## src/rtl/dma_pkg.sv

```systemverilog
// dma_pkg: shared AXI constants, FSM encoding and helpers for the DMA read/write engines
package dma_pkg;
  localparam logic [1:0] AXI_BURST_INCR = 2'b01;
  localparam logic [1:0] AXI_RESP_OKAY = 2'b00;
  localparam logic [1:0] AXI_RESP_EXOKAY = 2'b01;
  localparam logic [1:0] AXI_RESP_SLVERR = 2'b10;
  localparam logic [1:0] AXI_RESP_DECERR = 2'b11;
  localparam int AXI_4K_BYTES = 4096;
  typedef enum logic [1:0] {ST_IDLE = 2'd0, ST_RUN = 2'd1, ST_DRAIN = 2'd2} state_t;
  function automatic int clog2(input int v);
    int r;
    r = 0;
    for (int i = 0; i < 31; i++) if ((1 << i) < v) r = i + 1;
    return r;
  endfunction
endpackage

```

## src/rtl/dma_burst_gen.sv

```systemverilog
// dma_burst_gen: next INCR burst length as min(remaining, MAX_BURST, beats to 4 KB) plus the follow-on address
module dma_burst_gen
  import dma_pkg::*;
#(
  parameter int DATA_WIDTH = 64,
  parameter int ADDR_WIDTH = 32,
  parameter int LEN_WIDTH  = 16,
  parameter int MAX_BURST  = 16
) (
  input  logic [ADDR_WIDTH-1:0] addr,
  input  logic [LEN_WIDTH:0]    remaining,
  output logic [8:0]            len,
  output logic [ADDR_WIDTH-1:0] next_addr
);
  localparam int SB = clog2(DATA_WIDTH / 8);
  localparam int W = (LEN_WIDTH + 1 > 13) ? LEN_WIDTH + 1 : 13;
  logic [12:0] to_4k;
  logic [W-1:0] cap, len_w;
  always_comb begin
    to_4k = (13'(AXI_4K_BYTES) - {1'b0, addr[11:0]}) >> SB;
    cap = (W'(MAX_BURST) < W'(to_4k)) ? W'(MAX_BURST) : W'(to_4k);
    len_w = (W'(remaining) < cap) ? W'(remaining) : cap;
    len = 9'(len_w);
    next_addr = addr + (ADDR_WIDTH'(len) << SB);
  end
endmodule

```

## src/rtl/dma_read_engine.sv

```systemverilog
// dma_read_engine: MM2S channel splitting one transfer into 4 KB-safe AXI4 bursts streamed out on AXI-Stream
module dma_read_engine
  import dma_pkg::*;
#(
  parameter int DATA_WIDTH      = 64,
  parameter int ADDR_WIDTH      = 32,
  parameter int LEN_WIDTH       = 16,
  parameter int MAX_BURST       = 16,
  parameter int MAX_OUTSTANDING = 4
) (
  input  logic                  m_axi_aclk,
  input  logic                  m_axi_areset,
  output logic [ADDR_WIDTH-1:0] m_axi_araddr,
  output logic [7:0]            m_axi_arlen,
  output logic [2:0]            m_axi_arsize,
  output logic [1:0]            m_axi_arburst,
  output logic [3:0]            m_axi_arcache,
  output logic [2:0]            m_axi_arprot,
  output logic                  m_axi_arvalid,
  input  logic                  m_axi_arready,
  input  logic [DATA_WIDTH-1:0] m_axi_rdata,
  input  logic [1:0]            m_axi_rresp,
  input  logic                  m_axi_rlast,
  input  logic                  m_axi_rvalid,
  output logic                  m_axi_rready,
  output logic [DATA_WIDTH-1:0] m_axis_tdata,
  output logic                  m_axis_tvalid,
  output logic                  m_axis_tlast,
  input  logic                  m_axis_tready,
  input  logic                  start_i,
  input  logic [ADDR_WIDTH-1:0] addr_i,
  input  logic [LEN_WIDTH-1:0]  beats_i,
  output logic                  busy_o,
  output logic                  done_o,
  output logic                  error_o
);
  localparam int SB = clog2(DATA_WIDTH / 8);
  localparam int OW = clog2(MAX_OUTSTANDING + 1);
  state_t state_q, state_d;
  logic [ADDR_WIDTH-1:0] addr_q, addr_d, next_addr;
  logic [LEN_WIDTH:0] rem_q, rem_d;
  logic [LEN_WIDTH-1:0] beats_q, beats_d, beat_q, beat_d;
  logic [OW-1:0] out_q, out_d;
  logic arvalid_q, arvalid_d, err_q, err_d, fin_q, fin_d, done_q, done_d;
  logic [8:0] len;
  logic go, ar_hs, r_hs, drained;
  dma_burst_gen #(
    .DATA_WIDTH(DATA_WIDTH),
    .ADDR_WIDTH(ADDR_WIDTH),
    .LEN_WIDTH (LEN_WIDTH),
    .MAX_BURST (MAX_BURST)
  ) u_burst_gen (
    .addr     (addr_q),
    .remaining(rem_q),
    .len      (len),
    .next_addr(next_addr)
  );
  assign go = state_q == ST_IDLE && start_i;
  assign ar_hs = arvalid_q && m_axi_arready;
  assign r_hs = m_axi_rvalid && m_axi_rready;
  assign drained = out_q == '0 && fin_q;
  always_ff @(posedge m_axi_aclk or posedge m_axi_areset)
    if (m_axi_areset) state_q <= ST_IDLE;
    else state_q <= state_d;
  always_comb begin
    state_d = state_q;
    case (state_q)
      ST_IDLE:  state_d = start_i ? ST_RUN : ST_IDLE;
      ST_RUN:   state_d = (rem_q == '0) ? ST_DRAIN : ST_RUN;
      ST_DRAIN: state_d = drained ? ST_IDLE : ST_DRAIN;
      default:  state_d = ST_IDLE;
    endcase
  end
  always_comb begin
    addr_d = addr_q;
    rem_d = rem_q;
    beats_d = beats_q;
    beat_d = beat_q;
    err_d = err_q;
    fin_d = fin_q;
    out_d = out_q + OW'(ar_hs) - OW'(r_hs && m_axi_rlast);
    arvalid_d = arvalid_q ? !m_axi_arready : (state_q == ST_RUN && rem_q != '0 && out_q < OW'(MAX_OUTSTANDING));
    done_d = state_q == ST_DRAIN && drained;
    if (go) begin
      addr_d = addr_i & ~ADDR_WIDTH'((1 << SB) - 1);
      rem_d = (LEN_WIDTH + 1)'(beats_i) + (LEN_WIDTH + 1)'(1);
      beats_d = beats_i;
      beat_d = '0;
      err_d = 1'b0;
      fin_d = 1'b0;
    end
    if (ar_hs) begin
      addr_d = next_addr;
      rem_d = rem_q - (LEN_WIDTH + 1)'(len);
    end
    if (r_hs) begin
      beat_d = beat_q + LEN_WIDTH'(1);
      err_d = err_q || m_axi_rresp == AXI_RESP_SLVERR || m_axi_rresp == AXI_RESP_DECERR;
      fin_d = fin_q || m_axis_tlast;
    end
  end
  always_ff @(posedge m_axi_aclk or posedge m_axi_areset)
    if (m_axi_areset) begin
      addr_q <= '0;
      rem_q <= '0;
      beats_q <= '0;
      beat_q <= '0;
      out_q <= '0;
      arvalid_q <= 1'b0;
      err_q <= 1'b0;
      fin_q <= 1'b0;
      done_q <= 1'b0;
    end else begin
      addr_q <= addr_d;
      rem_q <= rem_d;
      beats_q <= beats_d;
      beat_q <= beat_d;
      out_q <= out_d;
      arvalid_q <= arvalid_d;
      err_q <= err_d;
      fin_q <= fin_d;
      done_q <= done_d;
    end
  always_comb begin
    busy_o = state_q != ST_IDLE;
    done_o = done_q;
    error_o = err_q;
    m_axi_arvalid = arvalid_q;
    m_axi_araddr = arvalid_q ? addr_q : '0;
    m_axi_arlen = arvalid_q ? 8'(len - 9'd1) : 8'd0;
    m_axi_arsize = 3'(SB);
    m_axi_arburst = AXI_BURST_INCR;
    m_axi_arcache = 4'b0011;
    m_axi_arprot = 3'b000;
    m_axi_rready = m_axis_tready && state_q != ST_IDLE;
    m_axis_tdata = m_axi_rdata;
    m_axis_tvalid = m_axi_rvalid && state_q != ST_IDLE;
    m_axis_tlast = state_q != ST_IDLE && beat_q == beats_q;
  end
endmodule

```

## config.mk

```make
export PLATFORM = asap7
export DESIGN_NAME = dma_read_engine
export DESIGN_NICKNAME = d
export VERILOG_FILES = /design/src/rtl/dma_pkg.sv /design/src/rtl/dma_burst_gen.sv /design/src/rtl/dma_read_engine.sv
export SDC_FILE = /design/constraint.sdc
export NUM_CORES = 1
export LEC_CHECK = 0
export ABC_CLOCK_PERIOD_IN_PS = 560
export BUFFER_PORTS_ARGS = -buffer_cell BUFx2_ASAP7_75t_R
export CAP_MARGIN = 20
export CORE_MARGIN = 1
export CORE_UTILIZATION = 25
export CORNER = BC
export DETAILED_ROUTE_END_ITERATION = 7
export SKIP_CTS_REPAIR_TIMING = 1
export SYNTH_ARGS = -nofsm -noshare
export SYNTH_HDL_FRONTEND = slang
export SYNTH_SLANG_ARGS = --single-unit
```

## constraint.sdc

```tcl
# times in ps, capacitances in fF
create_clock -name m_axi_aclk -period 560 [get_ports m_axi_aclk]
set_input_delay 168 -clock m_axi_aclk [delete_from_list [all_inputs] [get_ports m_axi_aclk]]
set_output_delay 168 -clock m_axi_aclk [all_outputs]
set_load 0.5 [all_outputs]
```

Word-level counts from Yosys, hierarchy flattened
Index checks and enable logic that the tools add are counted.

$add $sub $neg: 8. Reduce and logical (&&, ||, !) cells: 22. Magnitude comparators: 3. Equal/unequal tests: 5. Muxes and demuxes: 18.

Operators with widths (count): two-way mux 32 bit (3); two-way mux 17 bit (2); adder 32 x 12 -> 32 bit (1); two-way mux 16 bit (2); adder 16 x 1 -> 17 bit (second input constant) (1); zero test 17 bit (1); less-than comparator 17 x 10 -> 1 bit (1); nonzero test 17 bit (1); subtractor 17 x 9 -> 17 bit (1); adder 16 x 1 -> 16 bit (second input constant) (1); == test 16 bit (1); subtractor 13 x 12 -> 13 bit (first input constant) (1); logical AND 1 bit (11); less-than comparator 5 x 10 -> 1 bit (first input constant) (1); two-way mux 10 bit (1); two-way mux 9 bit (1); two-way mux 8 bit (1); subtractor 8 x 1 -> 8 bit (second input constant) (1); == test 2 bit (second input constant) (3); one-hot mux 2 bit (3 select lines) (1); nonzero test 2 bit (3); two-way mux 1 bit (5); two-way mux 2 bit (2); adder 3 x 1 -> 3 bit (1); 7 further kinds (9).

Flip-flop bits (word level): 90. Logic and storage cells: 66.

Longest topological paths before layout
Gate-level depths: netlist of the first run.

Depth in word-level cells: 7. Gate-level depth with buffers: 18. Mapped depth without buffers: 12.

Hierarchy
Synthesis of the first run repeated with hierarchy kept, for this count alone.

Cell total of the unflattened synthesis: 945. Area, all modules: 116.902 um^2.

By module, submodules not included: dma_read_engine (seq. area each 34.117 um^2, area an instance 95.309 um^2, cells an instance 760, instances 1); dma_burst_gen (seq. area each 0.000 um^2, area an instance 21.593 um^2, cells an instance 185, instances 1).

Least setup slack after synthesis of the first run
No wires, ideal clock.

Path type: register to output. Start point: register addr_q[10]. End point: output m_axi_arlen[5]. Required time: 392.0 ps. Path slack: 82.2 ps. Cell stages (with the launch flop): 13. Arrival: 309.8 ps. Cells stage by stage: DFFASRHQNx1 > BUFx6f > OR5x1 > BUFx6f > BUFx6f > OA33x2 > AOI22x1 > AO22x2 > BUFx2 > OA21x2 > OA21x2 > AND3x1 > BUFx2.

Word-level cells in the longest chain between the ends: 7.

RTL lines: start: declaration (RTL line dma_read_engine.sv:40) `logic [ADDR_WIDTH-1:0] addr_q, addr_d, next_addr;`; start signal: assignment (RTL line dma_read_engine.sv:114) `addr_q <= addr_d;`; subtractor 13 x 12 -> 13 bit (*) (RTL line dma_burst_gen.sv:20) `to_4k = (13'(AXI_4K_BYTES) - {1'b0, addr[11:0]}) >> SB;`; less-than comparator 5 x 10 -> 1 bit (RTL line dma_burst_gen.sv:21) `cap = (W'(MAX_BURST) < W'(to_4k)) ? W'(MAX_BURST) : W'(to_4k);`; two-way mux 10 bit (*) (RTL line dma_burst_gen.sv:21); less-than comparator 17 x 10 -> 1 bit (RTL line dma_burst_gen.sv:22) `len_w = (W'(remaining) < cap) ? W'(remaining) : cap;`; two-way mux 9 bit (*) (RTL line dma_burst_gen.sv:22); subtractor 8 x 1 -> 8 bit (*) (RTL line dma_read_engine.sv:130) `m_axi_arlen = arvalid_q ? 8'(len - 9'd1) : 8'd0;`; two-way mux 8 bit (*) (RTL line dma_read_engine.sv:130); end: declaration (RTL line dma_read_engine.sv:14) `output logic [7:0] m_axi_arlen,`.

Every way passes the cells marked *; elsewhere a longest branch is shown, timed or not.

Worst setup path in the final report of the first run
Start point: register addr_q[11]. End point: output m_axi_arlen[3].

Same word-level chain as after synthesis.

==> results of run 1 <==
path summary, 6_finish.rpt:
| path | from | endpoint | slack [ps] | depth (start not counted) |
|---|---|---|---|---|
| setup / recovery | addr_q[11]$_DFFE_PP0P_ | m_axi_arlen[3] | 16 | 10 |
| hold / removal | rem_q[8]$_DFFE_PP0P_ | rem_q[8]$_DFFE_PP0P_ | 40 | 1 |
| setup reg to reg | addr_q[11]$_DFFE_PP0P_ | addr_q[31]$_DFFE_PP0P_ | 113 | 13 |
| hold reg to reg | rem_q[8]$_DFFE_PP0P_ | rem_q[8]$_DFFE_PP0P_ | 40 | 1 |
| max in group asynchronous | m_axi_areset | addr_q[9]$_DFFE_PP0P_ | 311 | 3 |
| min in group asynchronous | m_axi_areset | beat_q[13]$_DFFE_PP0P_ | 164 | 2 |
worst max-delay path: cells and delay by family (launching register included):
kind / cells / cell delay (ps)
AOI/OAI and AO/OA: 5 / 126
DFF: 1 / 59
xor gates and xnor gates: 1 / 25
and+or+nand+nor: 3 / 96
buffers and inverters: 1 / 14
cell usage after synthesis, types with 4 or more instances:
| library cell | count |
|---|---|
| AND2x2 | 29 |
| AND3x1 | 40 |
| AND4x1 | 11 |
| AND4x2 | 4 |
| AND5x1 | 4 |
| AO21x1 | 58 |
| AO221x1 | 8 |
| AO32x1 | 8 |
| AOI211x1 | 6 |
| AOI21x1 | 12 |
| AOI22x1 | 10 |
| BUFx2 | 107 |
| BUFx3 | 4 |
| BUFx4f | 4 |
| BUFx6f | 8 |
| DFFASRHQNx1 | 87 |
| INVx1 | 65 |
| NAND2x1 | 50 |
| NOR2x1 | 53 |
| NOR3x1 | 7 |
| OA211x2 | 22 |
| OA21x2 | 37 |
| OA222x2 | 4 |
| OAI21x1 | 20 |
| OR2x2 | 11 |
| OR2x4 | 8 |
| OR3x1 | 15 |
| OR3x2 | 4 |
| OR3x4 | 12 |
| OR4x1 | 6 |
| XNOR2x2 | 36 |
| XOR2x2 | 14 |
where the power goes:
group	internal, W	switching [W]	leakage, nW
Combinational	0.000533	0.000458	52.2
Sequential	0.000345	0.000118	9.96
Clock	0.0000706	0.0000968	1.58
Total	0.000949	0.000674	63.8
registers in the layout, summed over array words and instances, names as in the netlist, 2 cells and up:
name and count:
addr_q 29, rem_q 17, out_q 3, beat_q 16, state_q 2, beats_q 16
area by class of cell:
cell class,count,area share [%]
Clock buffer,11,1.22
Tie cell,102,3.92
Inverter,65,2.51
Timing Repair Buffer,121,8.22
Clock inverter,5,0.845
Sequential cell,87,29.0
Multi-Input combinational cell,522,50.5
Tap cell,150,3.84
per-layer routing:
metal / GRT usage, % / vias up / routed length (um)
M1: - / 2789 / -
M2: 12.7 / 4184 / 931
M3: 11.8 / 355 / 1200
M4: 1.79 / 182 / 193
M5: 2.70 / 43 / 145
M6: 0.471 / 0 / 22
M7: 0 / - / 0
metrics by stage:
step	TNS (ps)	cells	hold slack (ps)	cell area (sq um)	utilization, %
after global placement	0	1034	38.6	110	26.8
after floorplan	0	902	36.8	108	-
after global routing	0	1063	41.4	114	27.7
after detailed placement	0	1034	38.6	110	26.8
after CTS	-138	1050	39.6	113	27.4
final	0	1063	40.0	114	27.7
cells in the final DEF (no fill, tap or decap), drive strengths merged, types with 4 or more instances in the layout:
cell and instances:
BUF 132, TIEHI 92, DFFASRHQN 87, INV 68, AO21 58, NOR2 55, NAND2 51, AND3 40
OA21 37, XNOR2 36, OR3 31, AND2 30, OA211 22, OAI21 20, OR2 19, XOR2 15
AND4 15, AOI21 12, AOI22 10, TIELO 10, AO221 10, OR4 9, AO32 8, NOR3 7
AOI211 6, OA222 4, AND5 4
kinds of logic (layout without fill, tap and decap cells):
kind of cell | after synthesis | count (layout) | share of synthesized area, %
xor gates and xnor gates | 51 | 51 | 7.90
other | 2 | 102 | 0.0844
buffers and inverters | 192 | 202 | 12.8
DFF | 87 | 87 | 31.8
and+or+nand+nor | 265 | 266 | 24.6
adders and majority gates | 4 | 4 | 0.576
AOI/OAI and AO/OA | 201 | 201 | 22.2
==> reports/results.ini, run 1 <==
[clock_network]
cts_tree = built
clk_pin_slew_ps = 22
clkSinkCount = 87
cts_buffer_depth = 2
cts_buffers = 9
cts.htree.levels = 3
insertion_delay_ps = 52
cts-root-buf = BUFx4

[sta]
fin_crit_sh_pct = 97.1
clock.fmax_mhz = 1840
setup-violations-final = 0
relSlewSlack_pct = 36.3
grt_setup_unrepaired = false
finalHoldViolCount = 0
setup_slack_ps = 16.1
period_needed_ps = 544
skew_ps = 4.08
tightest_slew_ps = 204
final_max_slew_viol_count = 0

[route]
drc = 0
vias = 7553
ant_nets = 0
via_per_inst = 7.11
routed_wirelength_mm = 2.49
first_iter_violations = 168
wire_per_inst_um = 2.35
firstDrtPassIters = 4

[worst_setup_path]
cp_common_cell = OA21x2
cp.required_ps = 392
worstSetupPathType = flip-flop to output pin
cpPeakStageDelay_ps = 59
start_kind = flip-flop
cp.arrival_ps = 376
path_max_fanout = 9
crit_chain = OR5x2, OR3x2, AO21x1, AOI22x1, AO22x2, OA21x2, OA21x2, XNOR2x2, AND2x2, BUFx2
endpoint_kind = output pin
slowest_stage = DFFASRHQNx1

[floorplanning]
row_count = 75
initial_utilization_pct = 25.2
die_h_um = 22.4
die_area_sq_um = 500
core_sq_um = 411
ios = 244
die_w_um = 22.4

[global_route]
gr-total-overflow = 0
track_usage_pct = 5.97
grt_first_pass_wirelength_mm = 3.75
grt_max_degree = 60
first_global_vias = 7021

[pwr]
power_w = 0.00162
worst_ir_drop_vdd_mv = 2.85
cellLeakagePower_nw = 63.8
powerDensity_mw_per_mm2 = 14300

[synthesis]
synth-main-ff-cell = DFFASRHQNx1
synth.distinct_cells = 53
ys_ff_latch = 87
mappedNetlistArea_sq_um = 104
synth_cells = 802
synth_area_per_cell_sq_um = 0.129
async_flop_share_pct = 100
synth_top_area_share_pct = 31.8
synth.area.top_cells = DFFASRHQNx1, BUFx2, XNOR2x2
yosys_warnings = 1
synth_seq_area_share_pct = 31.8
synth_top_area_cell = DFFASRHQNx1

[placed_design]
routabilityCongestion = 0.531
io_buffers = 96
pre_cts_slack_ps = 33.0
dp_hpwl_mm = 1.85

[final_layout]
layout-drive-gt1-share_pct = 37.1
areaGrowthSynthToFinish_pct = 9.83
num_antenna_cells = 0
fillers = 1896
regArea_sq_um = 33.0
multiInputGateArea_sq_um = 57.5
nets = 1030

[status]
status = complete, no violations

[hold_path]
hold_path_class = flip-flop to flip-flop

[job]
maxCapViolCount = 0

(Power assumes the default switching activity.)
==> inputs of run 2 (changes only) <==
--- a/config.mk
+++ b/config.mk
@@ -8,10 +8,14 @@
 export ABC_CLOCK_PERIOD_IN_PS = 560
 export BUFFER_PORTS_ARGS = -buffer_cell BUFx2_ASAP7_75t_R
 export CAP_MARGIN = 20
+export CELL_PAD_IN_SITES_DETAIL_PLACEMENT = 1
+export CELL_PAD_IN_SITES_GLOBAL_PLACEMENT = 1
 export CORE_MARGIN = 1
 export CORE_UTILIZATION = 25
 export CORNER = BC
 export DETAILED_ROUTE_END_ITERATION = 7
+export GPL_TIMING_DRIVEN = 0
+export PLACE_DENSITY_LB_ADDON = 0.1
 export SKIP_CTS_REPAIR_TIMING = 1
 export SYNTH_ARGS = -nofsm -noshare
 export SYNTH_HDL_FRONTEND = slang
==> run 2 against run 1 <==
Die area stayed put. Clock skew hardly changed. Sequential cell count stayed put. Highest routed layer is now M5. Sequential power decreased by 3%. Largest cell class unchanged.
==> reports/results.ini, run 2 (synthesized netlist as in run 1, its figures left out) <==
[route]
firstDrtPassIters = 3
vias = 8524
m2Wirelength_mm = 1.41
routed_wirelength_mm = 3.28
via_per_inst = 6.83
wire_per_inst_um = 2.63
ant_nets = 0
first_iter_violations = 158
wl_m4_um = 193
wl_m3_mm = 1.53
drc = 0

[clock_network]
cts-root-buf = BUFx4
cts_buffer_depth = 2
cts.htree.levels = 3
clkSinkCount = 87
cts_tree = built
clk_pin_slew_ps = 21
cts_buffers = 9
insertion_delay_ps = 53

[sta]
fin_crit_sh_pct = 97.5
setup-violations-final = 0
period_needed_ps = 546
finalHoldViolCount = 0
tightest_slew_ps = 136
relSlewSlack_pct = 57.5
clock.fmax_mhz = 1830
final_max_slew_viol_count = 0
skew_ps = 4.12

[worst_setup_path]
crit_chain = BUFx3, OR5x1, BUFx6f, BUFx12f, OR4x1, AO32x1, BUFx6f, AO22x2, BUFx6f, AOI21x1, OA21x2, XNOR2x2, AND2x2, BUFx3
path_depth = 14
critPathTopFamily = buffers and inverters
cp_num_buf_inv = 6
worstSetupPathType = flip-flop to output pin
cp_common_cell = BUFx6f
r2r_cells = 20
path_max_fanout = 8
endpoint_kind = output pin
slowest_stage = DFFASRHQNx1
start_kind = flip-flop
cp.arrival_ps = 378
r2r-end = addr_q[21]$_DFFE_PP0P_
worstReg2RegStart = addr_q[8]$_DFFE_PP0P_
cpPeakStageDelay_ps = 41
cp.required_ps = 392
r2r_slack_ps = 118
cp-startpoint = addr_q[8]$_DFFE_PP0P_

[hold_path]
hold_path_end = rem_q[8]$_DFFE_PP0P_
hold_path_class = flip-flop to flip-flop
whs_path_depth = 1
worstHoldStart = rem_q[8]$_DFFE_PP0P_

[floorplanning]
die_h_um = 22.4
ios = 244
die_area_sq_um = 500
die_w_um = 22.4
row_count = 75
core_sq_um = 411
initial_utilization_pct = 25.2

[final_layout]
layout_common_cells = BUFx2, TIEHIx1, DFFASRHQNx1
final_cell_area_sq_um = 128
largest_register_ffs = 29
num_antenna_cells = 0
fillers = 2393
fin_cells = 1248
nets = 1215
final_common_cell = BUFx2
areaGrowthSynthToFinish_pct = 23.9
reg_top3 = addr_q: 29 flops, rem_q: 17 flops
layout-drive-gt1-share_pct = 47.8
regMostFlops = addr_q

[global_route]
gr-total-overflow = 0
first_global_vias = 7903
track_usage_pct = 7.77
grt_max_degree = 36
grt_first_pass_wirelength_mm = 4.73

[pwr]
sequentialPowerShare_pct = 26.3
power_w = 0.00171
powerDensity_mw_per_mm2 = 13300
p_int_w = 0.00101
power_frac_comb_pct = 64.4
switching_share_pct = 41.0
cellLeakagePower_nw = 76.1
pwr-share-clk_pct = 9.3
worst_ir_drop_vdd_mv = 2.12
p_switching_w = 0.000703

[status]
status = complete, no violations

[job]
maxCapViolCount = 0

[placed_design]
dpl_cell_area_sq_um = 125
io_buffers = 160
dpl.cell_count = 1214
routabilityCongestion = 0.551
dp_hpwl_mm = 2.56

-- run 2: per-layer routing --
metal | global-route usage (%) | share of wire (%)
M7 | 0 | 0
M3 | 15.0 | 47
M5 | 2.86 | 4.4
M2 | 17.7 | 43
M6 | 0 | 0
M4 | 2.52 | 5.9
-- run 2: power groups by stage --
stage / Sequential [W] / Clock (W) / Combinational [W]
after global routing: 0.000460 / 0.000172 / 0.00115
after floorplan: 0.000443 / 0 / 0.000879
after CTS: 0.000455 / 0.000165 / 0.00107
after detailed placement: 0.000461 / 0 / 0.00107
after global placement: 0.000464 / 0 / 0.00107
final: 0.000451 / 0.000160 / 0.00110
-- run 2: worst max path at each step --
stage | endpoint | slack, ps
3_3_place_gp | m_axi_arlen[6] | 44
6_report | m_axi_arlen[3] | 14
3_5_place_dp | m_axi_arlen[6] | 44
2_1_floorplan | m_axi_arlen[5] | 82
5_1_grt | m_axi_arlen[3] | -0.2
4_1_cts | m_axi_arlen[6] | -19
-- run 2: final cells by class --
cell class,count,area (sq um),share of cell area [%]
clock buffers,12,1.46,1.13
well taps,150,4.37,3.40
clock inverters,4,0.321,0.250
inverters,65,2.86,2.22
multi-input cells,521,57.5,44.8
repair buffers,181,14.1,10.9
tie cells,102,4.46,3.47
flip-flops and latches,87,33.0,25.7
plain buffers,126,10.5,8.16
-- run 2: metrics by stage --
stage          worst slack [ps]  util [%]  hold slack (ps)  TNS (ps)
6_report                   14.2      31.3             39.7         0
5_1_grt                  -0.242      31.3             40.8    -0.242
4_1_cts                   -19.3      30.8             39.7     -82.3
3_5_place_dp               44.2      30.3             38.8         0
3_3_place_gp               43.5      30.2             39.3         0
2_1_floorplan              82.2         -             36.8         0
==> inputs of run 3 (changes only) <==
--- a/config.mk
+++ b/config.mk
@@ -8,13 +8,14 @@
 export ABC_CLOCK_PERIOD_IN_PS = 560
 export BUFFER_PORTS_ARGS = -buffer_cell BUFx2_ASAP7_75t_R
 export CAP_MARGIN = 20
-export CELL_PAD_IN_SITES_DETAIL_PLACEMENT = 1
+export CELL_PAD_IN_SITES_DETAIL_PLACEMENT = 0
 export CELL_PAD_IN_SITES_GLOBAL_PLACEMENT = 1
 export CORE_MARGIN = 1
 export CORE_UTILIZATION = 25
 export CORNER = BC
 export DETAILED_ROUTE_END_ITERATION = 7
 export GPL_TIMING_DRIVEN = 0
+export HOLD_SLACK_MARGIN = 12.0
 export PLACE_DENSITY_LB_ADDON = 0.1
 export SKIP_CTS_REPAIR_TIMING = 1
 export SYNTH_ARGS = -nofsm -noshare
==> run 3 against run 2 <==
Utilization is essentially flat. Count of clock-buffer cells in the layout grew 2. Non-clock buffer count is the same. Clock power grew 11%. Register-to-register slack gained 6 ps. Final cell count is essentially flat. Via count shrank 0.66%. Cell area grew 0.12%. Sequential cell count is the same.
==> reports/results.ini, run 3 (synthesized netlist as in run 1, its figures left out) <==
[status]
status = complete, no violations

[worst_setup_path]
r2r_cells = 17
worstSetupPathType = flip-flop to output pin
path_max_fanout = 8
endpoint_kind = output pin
cp_num_buf_inv = 6
crit_chain = BUFx3, OR5x1, BUFx6f, OR2x2, BUFx6f, AND3x1, OA21x2, BUFx4f, AO22x2, BUFx6f, AOI21x1, OA21x2, XNOR2x2, AND2x2, BUFx2
cpPeakStageDelay_ps = 41
cp.required_ps = 392
r2r_slack_ps = 125
critPathTopFamily = buffers and inverters
cp.arrival_ps = 379
worstReg2RegStart = addr_q[8]$_DFFE_PP0P_
start_kind = flip-flop
cp-startpoint = addr_q[8]$_DFFE_PP0P_
r2r-end = addr_q[21]$_DFFE_PP0P_
slowest_stage = DFFASRHQNx1
cp_common_cell = BUFx6f

[final_layout]
reg_top3 = addr_q: 29 flops, rem_q: 17 flops
regMostFlops = addr_q
fillers = 2033
final_common_cell = BUFx2
areaGrowthSynthToFinish_pct = 24.1
num_antenna_cells = 0
final_cell_area_sq_um = 129
largest_register_ffs = 29
nets = 1215
layout_common_cells = BUFx2, TIEHIx1, DFFASRHQNx1
layout-drive-gt1-share_pct = 47.8

[hold_path]
whs_path_depth = 1
worstHoldStart = rem_q[8]$_DFFE_PP0P_
hold_path_class = flip-flop to flip-flop
hold_path_end = rem_q[8]$_DFFE_PP0P_

[global_route]
track_usage_pct = 7.62
grt_max_degree = 36
grt_first_pass_wirelength_mm = 4.64
first_global_vias = 7768
gr-total-overflow = 0

[pwr]
powerDensity_mw_per_mm2 = 13500
worst_ir_drop_vdd_mv = 2.00
cellLeakagePower_nw = 75.9

[route]
first_iter_violations = 156
vias = 8468
via_per_inst = 6.79
wl_m4_um = 226
firstDrtPassIters = 4
routed_wirelength_mm = 3.21
drc = 0
wire_per_inst_um = 2.57
m2Wirelength_mm = 1.35
wl_m3_mm = 1.51
ant_nets = 0

[clock_network]
cts_buffers = 9
cts_buffer_depth = 2
cts.htree.levels = 3
clk_pin_slew_ps = 21
insertion_delay_ps = 53
cts-root-buf = BUFx4
clkSinkCount = 87
cts_tree = built

[floorplanning]
die_area_sq_um = 500
die_h_um = 22.4
row_count = 75
ios = 244
initial_utilization_pct = 25.2
die_w_um = 22.4
core_sq_um = 411

[sta]
setup-violations-final = 0
period_needed_ps = 547
skew_ps = 4.33
clock.fmax_mhz = 1830
fin_crit_sh_pct = 97.6
final_max_slew_viol_count = 0
tightest_slew_ps = 153
relSlewSlack_pct = 52.0
finalHoldViolCount = 0
hold_slack_ps = 39.6
tns_ps = 0

[job]
maxCapViolCount = 0

[placed_design]
io_buffers = 160
dpl_cell_area_sq_um = 125
routabilityCongestion = 0.551
dp_hpwl_mm = 2.49

==> run 3: worst max path at each step <==
stage	end	cells past startpoint
floorplan	m_axi_arlen[5]	12
global placement	m_axi_arlen[6]	13
detailed placement	m_axi_arlen[6]	13
CTS	m_axi_arlen[6]	13
global route	m_axi_arlen[6]	15
finish	m_axi_arlen[3]	15
==> run 3: metrics by stage <==
stage | cells | util, % | worst slack (ps) | total power (W)
finish | 1247 | 31.3 | 13.2 | 0.00173
CTS | 1229 | 30.8 | -16.9 | 0.00171
floorplan | 902 | - | 82.2 | 0.00132
global placement | 1212 | 30.2 | 43.5 | 0.00153
detailed placement | 1214 | 30.3 | 46.2 | 0.00153
global route | 1247 | 31.3 | -0.425 | 0.00180
==> run 3: layer usage <==
metal / up-vias / track usage (%)
M7: - / 0
M6: 0 / 0
M2: 4722 / 17.3
M3: 444 / 14.8
M5: 2 / 2.50
M1: 3154 / -
M4: 146 / 2.77
==> run 3: area by class of cell <==
type | instances | area (sq um) | share of cell area [%]
buffer | 127 | 10.6 | 8.24
clock buffer | 14 | 1.97 | 1.53
clock inverter | 1 | 0.0729 | 0.0567
inverter | 65 | 2.86 | 2.22
multi-input combinational | 521 | 57.4 | 44.6
sequential | 87 | 33.0 | 25.6
tap | 150 | 4.37 | 3.40
tie | 102 | 4.46 | 3.47
timing repair buffer | 180 | 13.9 | 10.8
==> run 3: power breakdown <==
part           total (W)  internal [W]  switching (W)
registers       0.000451      0.000346       0.000106
clock network   0.000177     0.0000912      0.0000854
logic            0.00110      0.000600       0.000505
total            0.00173       0.00104       0.000696
